[src/rtl/uart_rx_bytes.sv]
// uart_rx_bytes: UART receive front end. The line is oversampled by the system clock.
// Frames are 8N1 by default. Defining UART_RX_PARITY_EN switches to 8E1 and adds
// the parity state and parity check.
// Good bytes are queued in a first-word-fall-through FIFO. The FIFO head is
// presented on a valid/ready handshake.
module uart_rx_bytes #(
  parameter int CLKS_PER_BIT = 16,
  parameter int FIFO_DEPTH   = 4
) (
  input  logic                          clk,
  input  logic                          rst,
  input  logic                          rx_serial,
  output logic [7:0]                    data_out,
  output logic                          data_valid,
  input  logic                          data_ready,
  output logic [$clog2(FIFO_DEPTH):0]   fifo_level,
  output logic                          frame_err,
  output logic                          overrun,
  output logic                          parity_err
);

  localparam int CW   = $clog2(CLKS_PER_BIT);
  localparam int AW   = $clog2(FIFO_DEPTH);
  localparam int LW   = AW + 1;
  localparam int HALF = (CLKS_PER_BIT - 1) / 2;

  typedef enum logic [2:0] {
    IDLE,
    START,
    DATA,
`ifdef UART_RX_PARITY_EN
    PARITY,
`endif
    STOP,
    BREAK
  } state_t;

  state_t          state;
  logic            rx_meta, rx_s;
  logic [CW-1:0]   cyc_cnt;
  logic [2:0]      bit_cnt;
  logic [7:0]      shift;
  logic            bit_tick;
  logic            push_req;
  logic            par_bad;

  logic [7:0]      mem [FIFO_DEPTH];
  logic [AW-1:0]   wr_ptr, rd_ptr;
  logic            full, pop, do_push;

  // Two-flop synchronizer on the asynchronous line; idles high so reset never looks like a start.
  always_ff @(posedge clk or posedge rst) begin
    if (rst) begin
      rx_meta <= 1'b1;
      rx_s    <= 1'b1;
    end else begin
      rx_meta <= rx_serial;
      rx_s    <= rx_meta;
    end
  end

  assign bit_tick = (cyc_cnt == CW'(CLKS_PER_BIT - 1));
  // A byte is offered to the FIFO on the stop-sample cycle when the frame is clean.
  assign push_req = (state == STOP) && bit_tick && rx_s && !par_bad;

`ifdef UART_RX_PARITY_EN
  // Receive FSM with the parity state. The error pulses are registered here.
  always_ff @(posedge clk or posedge rst) begin
    if (rst) begin
      state      <= IDLE;
      cyc_cnt    <= '0;
      bit_cnt    <= '0;
      shift      <= '0;
      par_bad    <= 1'b0;
      frame_err  <= 1'b0;
      parity_err <= 1'b0;
    end else begin
      frame_err  <= 1'b0;
      parity_err <= 1'b0;
      case (state)
        IDLE: begin
          cyc_cnt <= '0;
          bit_cnt <= '0;
          par_bad <= 1'b0;
          if (!rx_s) state <= START;
        end
        START: begin
          if (cyc_cnt == CW'(HALF)) begin
            cyc_cnt <= '0;
            state   <= rx_s ? IDLE : DATA;
          end else cyc_cnt <= cyc_cnt + CW'(1);
        end
        DATA: begin
          if (bit_tick) begin
            cyc_cnt <= '0;
            shift   <= {rx_s, shift[7:1]};
            bit_cnt <= bit_cnt + 3'd1;
            if (bit_cnt == 3'd7) state <= PARITY;
          end else cyc_cnt <= cyc_cnt + CW'(1);
        end
        PARITY: begin
          if (bit_tick) begin
            cyc_cnt <= '0;
            par_bad <= (rx_s != ^shift);
            state   <= STOP;
          end else cyc_cnt <= cyc_cnt + CW'(1);
        end
        STOP: begin
          if (bit_tick) begin
            cyc_cnt    <= '0;
            parity_err <= par_bad;
            if (!rx_s) begin
              frame_err <= 1'b1;
              state     <= BREAK;
            end else state <= IDLE;
          end else cyc_cnt <= cyc_cnt + CW'(1);
        end
        BREAK: if (rx_s) state <= IDLE;
        default: state <= IDLE;
      endcase
    end
  end
`else
  assign par_bad    = 1'b0;
  assign parity_err = 1'b0;

  // Receive FSM for 8N1 frames. The frame error pulse is registered here.
  always_ff @(posedge clk or posedge rst) begin
    if (rst) begin
      state     <= IDLE;
      cyc_cnt   <= '0;
      bit_cnt   <= '0;
      shift     <= '0;
      frame_err <= 1'b0;
    end else begin
      frame_err <= 1'b0;
      case (state)
        IDLE: begin
          cyc_cnt <= '0;
          bit_cnt <= '0;
          if (!rx_s) state <= START;
        end
        START: begin
          if (cyc_cnt == CW'(HALF)) begin
            cyc_cnt <= '0;
            state   <= rx_s ? IDLE : DATA;
          end else cyc_cnt <= cyc_cnt + CW'(1);
        end
        DATA: begin
          if (bit_tick) begin
            cyc_cnt <= '0;
            shift   <= {rx_s, shift[7:1]};
            bit_cnt <= bit_cnt + 3'd1;
            if (bit_cnt == 3'd7) state <= STOP;
          end else cyc_cnt <= cyc_cnt + CW'(1);
        end
        STOP: begin
          if (bit_tick) begin
            cyc_cnt <= '0;
            if (!rx_s) begin
              frame_err <= 1'b1;
              state     <= BREAK;
            end else state <= IDLE;
          end else cyc_cnt <= cyc_cnt + CW'(1);
        end
        BREAK: if (rx_s) state <= IDLE;
        default: state <= IDLE;
      endcase
    end
  end
`endif

  assign full       = (fifo_level == LW'(FIFO_DEPTH));
  assign data_valid = (fifo_level != '0);
  assign pop        = data_valid && data_ready;
  // A pop in the same cycle frees the slot, so a full FIFO still accepts the byte.
  assign do_push    = push_req && (!full || pop);
  assign data_out   = mem[rd_ptr];

  // Circular FIFO storage, pointers, occupancy and the overrun pulse.
  always_ff @(posedge clk or posedge rst) begin
    if (rst) begin
      for (int i = 0; i < FIFO_DEPTH; i++) mem[i] <= '0;
      wr_ptr     <= '0;
      rd_ptr     <= '0;
      fifo_level <= '0;
      overrun    <= 1'b0;
    end else begin
      overrun <= push_req && full && !pop;
      if (do_push) begin
        mem[wr_ptr] <= shift;
        wr_ptr      <= wr_ptr + AW'(1);
      end
      if (pop) rd_ptr <= rd_ptr + AW'(1);
      case ({do_push, pop})
        2'b10:   fifo_level <= fifo_level + LW'(1);
        2'b01:   fifo_level <= fifo_level - LW'(1);
        default: fifo_level <= fifo_level;
      endcase
    end
  end

endmodule
[config.mk]
export PLATFORM = ihp-sg13g2
export DESIGN_NAME = uart_rx_bytes
export DESIGN_NICKNAME = d
export VERILOG_FILES = /design/src/rtl/uart_rx_bytes.sv
export SDC_FILE = /design/constraint.sdc
export NUM_CORES = 1
export LEC_CHECK = 0
export BUFFER_PORTS_ARGS = -buffer_cell sg13g2_buf_4
export CAP_MARGIN = 25
export CORE_UTILIZATION = 45
export CTS_BUF_LIST = sg13g2_buf_16
export CTS_CLUSTER_SIZE = 7
export DETAILED_ROUTE_END_ITERATION = 12
export GPL_ROUTABILITY_DRIVEN = 1
export SLEW_MARGIN = 0
export SYNTH_ARGS = -nofsm -noshare
export SYNTH_HDL_FRONTEND = slang
export SYNTH_SLANG_ARGS = --single-unit
[constraint.sdc]
create_clock -name clk -period 2.1 [get_ports clk]
set_input_delay 0.105 -clock clk [delete_from_list [all_inputs] [get_ports clk]]
set_output_delay 0.105 -clock clk [all_outputs]
set_load 0.01 [all_outputs]
==> results of run 1 <==
==> routing by layer <==
| layer | GRT usage | vias up |
|---|---|---|
| Metal4 | 0 | 0 |
| Metal3 | 0.0815 | 24 |
| Metal5 | 0 | - |
| Metal2 | 0.139 | 733 |
| Metal1 | - | 925 |
==> synthesized netlist by cell type <==
library cell / number / share of area
buf_1: 8 / 0.012
a221oi_1: 5 / 0.014
nand4_1: 6 / 0.013
mux4_1: 8 / 0.061
a21o_1: 5 / 0.013
nor4_1: 1 / 0.0022
or2_1: 2 / 0.0036
nor2b_1: 1 / 0.0018
buf_4: 1 / 0.0029
nand3b_1: 1 / 0.0025
or3_2: 1 / 0.0029
buf_8: 1 / 0.0047
nor3_2: 2 / 0.0065
or3_1: 1 / 0.0025
a21oi_1: 6 / 0.011
nor2_1: 9 / 0.013
nand3_1: 7 / 0.013
and4_1: 1 / 0.0029
nand2_2: 1 / 0.0022
inv_1: 12 / 0.013
dfrbpq_1: 61 / 0.59
nand2_1: 8 / 0.012
and2_1: 3 / 0.0054
xnor2_1: 7 / 0.020
nand2b_1: 1 / 0.0018
o21ai_1: 10 / 0.018
nor3_1: 3 / 0.0054
a22oi_1: 1 / 0.0022
mux2_1: 40 / 0.14
tielo: 1 / 0.0014
==> cell families (layout without fill, tap and decap cells) <==
family / count (synthesis) / in the layout / share of synthesized area
buf+inv: 22 / 68 / 0.0321
xor+xnor: 7 / 7 / 0.0202
other cells: 1 / 1 / 0.00144
simple gates: 48 / 48 / 0.0898
compound gates: 27 / 27 / 0.0580
flops: 61 / 61 / 0.594
mux: 48 / 48 / 0.205
==> layout by cell type (no fill, tap or decap), types with 8 or more instances in the layout <==
master	n
nand2_1	8
nor2_1	9
o21ai_1	10
mux2_1	40
inv_1	15
dfrbpq_1	61
buf_4	17
buf_1	17
mux4_1	8
buf_16	17
==> stage by stage <==
step	cell area (µm²)	hold slack, ns	instances	setup slack, ns
after floorplan	5030	0.156	214	0.717
after global placement	5330	0.185	240	0.563
after detailed placement	5330	0.184	240	0.504
after CTS	6110	0.0102	260	0.496
after global routing	6110	0.00835	260	0.370
final	6110	0.0178	260	0.495
==> state kept, by name, summed over array words and instances, names as in the netlist <==
signal	cells
rd_ptr	2
cyc_cnt	4
state	3
mem	32
rx_s	1
bit_cnt	3
frame_err	1
overrun	1
wr_ptr	2
shift	8
fifo_level	3
rx_meta	1
==> cell type report <==
type	instances	area share
flip-flops and latches	61	0.489
multi-input cells	130	0.307
clock buffers	17	0.126
repair buffers	36	0.0635
inverters	12	0.0107
clock inverters	3	0.00267
tie cells	1	0.00119
==> worst max path at each step <==
stage	startpoint	end	slack, ns	cells after the start
after global routing	cyc_cnt[3]	mem[24]	0.37	5
after floorplan	rst	bit_cnt[0]	0.72	1
final	cyc_cnt[3]	mem[24]	0.50	5
after global placement	cyc_cnt[3]	mem[28]	0.56	5
after detailed placement	cyc_cnt[3]	mem[24]	0.50	5
after CTS	cyc_cnt[3]	mem[24]	0.50	5
==> power by group through the flow <==
stage	registers, W	logic [W]	clock network, W
detailed placement	0.00181	0.000418	0
global placement	0.00181	0.000414	0
global route	0.00181	0.000450	0.00165
floorplan	0.00177	0.000393	0
CTS	0.00180	0.000418	0.00160
finish	0.00180	0.000416	0.00158
==> worst register-to-register path, stage delays in order, from the launching register on <==
cell and delay, ns:
dfrbpq_1 0.25, nand4_1 0.23, nor3_2 0.30, nand2_2 0.13, nor3_2 0.34, mux2_1 0.24
==> summary.md, run 1 <==
| Metric | Value |
|---|---|
| Status | complete, but fails checks |
| Violated checks | fanout limit |
| Reg2Reg Depth | 5 |
| Max VDD drop | 5.21 mV |
| Pwr dens | 620 mW/mm² |
| Vias per cell | 6.47 |
| CP bufs+invs | 0 |
| P_sw | 0.000659 W |
| Most used cell, CP | nor3_2 |
| DR top layer | Metal4 |
| Min-delay worst type | in -> reg |
| Die X | 141 µm |
| Clock Power Share | 0.417 |
| Port bufs | 17 |
| Post-CTS setup buffers | 0 |
| Worst setup SP type | flop |
| Critical Path RT | 2.19 ns |
| Routed wire length | 6970 µm |
| Comb pwr share | 0.110 |
| Metal3 WL | 2990 µm |
| Drt first-iter violations | 97 |
| Final hold vios | 0 |
| Register bit total from synthesis | 61 |
| Clock Skews | 0.00566 ns |
| Initial antenna violation count | 0 |
| Final Cycle Share | 0.764 |
| Vias | 1,682 |
| Hold Buf Count CTS | 0 |
| Leak | 341 nW |
| Flip-flop and latch area | 0.00299 mm² |
| Max Fclk | 0.623 GHz |
| Sequential power share | 0.474 |
| CP cell instances | nand4_1 -> nor3_2 -> nand2_2 -> nor3_2 -> mux2_1 |
| Setup Crit Path Kind | reg -> reg |
| R2R Setup Slk | 0.50 ns |
| Core ar. | 0.0107 mm² |
| Pin count of the biggest net entering global routing | 17 |
| CTS Buf Count | 17 |
| Slowest stage delay, CP | 0.34 ns |
| Multi-input gate area | 0.00188 mm² |
| Max-fanout violation count | 1 |
| Total Neg Setup Slack | 0 ns |
| DRT Metal2 WL | 3900 µm |
| Crit Reg-Reg Startpoint | cyc_cnt[3] |
| Area growth, synth to finish | 21.4% |
| # H-tree levels | 4 |
| Switching portion of total power | 0.174 |
| TAP cells | 0 |
| WL per Instance | 26.8 µm |
| RSZ-0062 raised after global routing | no |
| Mean Syn Cell Area | 23.5 µm² |
| Vias in the first global route | 1,798 |
| Overflow after GRT | 0 |
| Fin crit period | 1.60 ns |
| Placer Congestion | 0.453 |
| Number of max-cap violations | 0 |
| Initial Util | 0.469 |
| # setup viols final | 0 |
| Diodes inserted | 0 |
| # resized after CTS | 0 |
| Clk Latency, worst-skew pair | 0.21 ns |
| CP arrival | 1.69 ns |
| Fill cells | 520 |
| Net count after synthesis | 218 |
| Hold wc startpoint | rx_serial |
| Tightest Pin Transition | 0.401 ns |
| GRT Resource Usage Total | 0.0534 |
| Row count | 27 |
| Share of cells above drive strength 1 | 0.154 |
| Clock sinks | 61 |
| Detail Route Antenna Nets | 0 |
| Clock transition at path regs | 0.02 ns |
| Synthesized instance count | 214 |
| Synth unique cells | 30 |
| Hold Path Depth | 2 |
| Die height | 141 µm |
| Delay-heaviest family, CP | simple AND/OR/NAND/NOR gates |
| Slew HR | 0.840 |
| Clock Tree Buf Depth | 2 |
| Yosys Warn Count | 1 |
| DPL Wire Length | 4740 µm |
| Netlist Area Pre-Place | 0.00503 mm² |
| Metal4 wire length | 81 µm |
| Worst R2R End | mem[24] |
| CP max-delay cell | nor3_2 |
| Finished Core Util | 0.570 |
| Nets | 263 |
| Crit end category | flop |
| Power Total | 0.00379 W |
| DRC | 0 |
| Pre-Repair DR Iteration Count | 4 |
| Hold endpoint | rx_meta |
| TritonCTS clock tree | built |
| Cell Int Power | 0.00313 W |
| Root Driver | buf_16 |
| First-pass GRT wire length | 11,400 µm |
| Full die area | 0.0198 mm² |
| Crit-path max FO | 8 |
| Share of the yosys chip area belonging to registers | 0.594 |
| I/O pins | 19 |
| Max Slew Vio Count | 0 |
Note: power is estimated with default switching activity, not from simulation.
==> run 2: changes to the inputs <==
ABC_AREA = 1   (was unset)
PLACE_DENSITY = 0.67   (was unset)
clock period = 1.3 ns   (was 2.1 ns; I/O delays follow)
==> summary.md, run 2 <==
| Metric | Value |
|---|---|
| CP max-delay cell | dfrbpq_1 |
| Max Slew Vio Count | 0 |
| Full die area | 0.0198 mm² |
| Vias per cell | 5.94 |
| Placer Congestion | 0.451 |
| Share of cells above drive strength 1 | 0.149 |
| Biggest register | mem |
| Clock sinks | 61 |
| DPL Wire Length | 5760 µm |
| Worst setup SP type | flop |
| R2R Setup Slk | 0.11 ns |
| Core ar. | 0.0107 mm² |
| Max Fclk | 0.841 GHz |
| Largest family of logic cells by synthesized area | simple AND/OR/NAND/NOR gates |
| Initial Util | 0.468 |
| Area growth, synth to finish | 24.7% |
| TAP cells | 0 |
| GRT Resource Usage Total | 0.0622 |
| Final Cycle Share | 0.914 |
| Most frequent cells in the layout | 71 x nand2_1, 61 x dfrbpq_1, 46 x o21ai_1, 33 x inv_1, 26 x a21oi_1 |
| Clock transition at path regs | 0.02 ns |
| Overflow after GRT | 0 |
| Leak | 326 nW |
| Mean Syn Cell Area | 16.5 µm² |
| Synthesized instance count | 304 |
| Sequential power share | 0.446 |
| Cell Count, Final, Fillers Out | 368 |
| Drt first-iter violations | 140 |
| Vias | 2,185 |
| Cell Int Power | 0.00513 W |
| Switching portion of total power | 0.213 |
| Share of the yosys chip area belonging to registers | 0.595 |
| Most common cell after layout, fill and taps aside | nand2_1 |
| Setup Crit Path Kind | reg -> reg |
| Max-fanout violation count | 1 |
| Net count after synthesis | 308 |
| Root Driver | buf_16 |
| # setup viols final | 0 |
| RSZ-0062 raised after global routing | yes |
| Routed wire length | 8000 µm |
| Yosys Warn Count | 1 |
| Fin crit period | 1.19 ns |
| I/O pins | 19 |
| Crit end category | flop |
| Synth unique cells | 22 |
| Clock Power Share | 0.393 |
| Final hold vios | 0 |
| Yosys top cell area share | 0.595 |
| DR top layer | Metal4 |
| Port bufs | 17 |
| Top flop regs | mem x32, shift x8, cyc_cnt x4 |
| Status | complete, but fails checks |
| Dominant synthesized flop cell | dfrbpq_1 |
| TritonCTS clock tree | built |
| Vias in the first global route | 2,213 |
| Most frequent cells after synthesis | 71 x nand2_1, 61 x dfrbpq_1, 46 x o21ai_1, 31 x inv_1, 26 x a21oi_1 |
| Most used cell, CP | nand3_1 |
| Metal4 wire length | 157 µm |
| Comb pwr share | 0.161 |
| Clk Latency, worst-skew pair | 0.22 ns |
| Tightest Pin Transition | 0.209 ns |
| CP cell instances | nand3_1 -> nor2_1 -> nand3_1 -> inv_1 -> nand3_1 -> buf_4 -> buf_2 -> o21ai_1 |
| Pwr dens | 1040 mW/mm² |
| Pin count of the biggest net entering global routing | 17 |
| Count leader, synth | nand2_1 |
| Initial antenna violation count | 0 |
| Placed Cells | 340 |
| DRT Metal2 WL | 4540 µm |
| Area fraction in compound gates after synthesis | 0.153 |
| Die height | 141 µm |
| Largest area contributor in the netlist | dfrbpq_1 |
| Metal3 WL | 3300 µm |
| WL per Instance | 21.7 µm |
| Simple-gate share of the synthesized area | 0.167 |
| Violated checks | fanout limit |
| Min-delay worst type | in -> reg |
| DRC | 0 |
| P_sw | 0.00139 W |
| Detail Route Antenna Nets | 0 |
| Row count | 27 |
| Crit-path max FO | 8 |
| Clock Skews | 0.00973 ns |
| Pre-Repair DR Iteration Count | 4 |
| Diodes inserted | 0 |
| Critical Path RT | 1.38 ns |
| Finished Core Util | 0.583 |
| XOR/XNOR Fraction of Synth Area | 0.0202 |
| Nets | 371 |
| # H-tree levels | 4 |
| Slew HR | 0.917 |
| Die X | 141 µm |
| Synth top area cells | dfrbpq_1 60%, nand2_1 10%, o21ai_1 8.3% |
| Fill cells | 553 |
| Multiplexer share of the synthesized area | 0 |
| Clock Tree Buf Depth | 2 |
| Netlist Area Pre-Place | 0.00502 mm² |
| Max VDD drop | 7.43 mV |
| Max reg flops | 32 |
| Number of max-cap violations | 0 |
| CTS Buf Count | 17 |
| Register bit total from synthesis | 61 |
| First-pass GRT wire length | 13,300 µm |
| CP arrival | 1.27 ns |
| Slowest stage delay, CP | 0.22 ns |
## run 2: cell type report
class / instances / area [µm²] / share of cell area
clock inverters: 3 / 16.3 / 0.00261
inverters: 32 / 181 / 0.0290
repair buffers: 57 / 582 / 0.0931
multi-input cells: 197 / 1710 / 0.273
tie cells: 1 / 7.26 / 0.00116
flip-flops and latches: 61 / 2990 / 0.478
clock buffers: 17 / 771 / 0.123
## run 2: final timing paths
path,end,from,cells after the start
worst min-delay path,overrun,data_ready,4
max in group asynchronous,mem[9],rst,4
worst max-delay path,mem[12],state[1],8
worst max register to register,mem[12],state[1],8
worst min register to register,rx_s,rx_meta,0
min in group asynchronous,cyc_cnt[3],rst,2
## run 2: cells by family (layout without fill, tap and decap cells)
kind of cell    after synthesis  count (layout)
simple gates                108             108
compound gates               82              82
flops                        61              61
buf+inv                      45             109
xor+xnor                      7               7
other cells                   1               1
## run 2: worst max-delay path, delay by kind of cell (launching register included)
kind	cells	cell delay, ns
compound gates	1	0.12
buf+inv	3	0.30
simple gates	4	0.41
flops	1	0.22
## run 2: timing repair
item                                    CTS  global route
pin swaps                                 1             2
setup buffers                             2             5
resized for setup                         0             6
endpoints found under the hold margin     1             0
hold buffers                              1             0
endpoints found under the setup margin    1            29
cloned                                    0             0
## run 2: metrics by stage
step                TNS, ns  hold slack [ns]  setup WS (ns)  total power (W)  cell area, µm²
finish                    0           0.0822          0.111          0.00651            6260
global route        -0.0302           0.0904        -0.0103          0.00679            6260
CTS                       0           0.0699         0.0767          0.00656            6200
detailed placement        0            0.186        0.00250          0.00398            5380
global placement          0            0.184         0.0430          0.00397            5380
floorplan                 0            0.116          0.163          0.00355            5020
## run 2: power groups by stage
stage / clock (W) / combinational, W / sequential, W
finish: 0.00256 / 0.00105 / 0.00291
global route: 0.00267 / 0.00119 / 0.00293
CTS: 0.00259 / 0.00107 / 0.00291
detailed placement: 0 / 0.00105 / 0.00293
global placement: 0 / 0.00105 / 0.00292
floorplan: 0 / 0.000661 / 0.00289
## run 2: metal layers
metal,GRT usage,vias to the layer above
Metal1,-,1176
Metal2,0.165,975
Metal3,0.0927,34
Metal4,0,0
Metal5,0,-
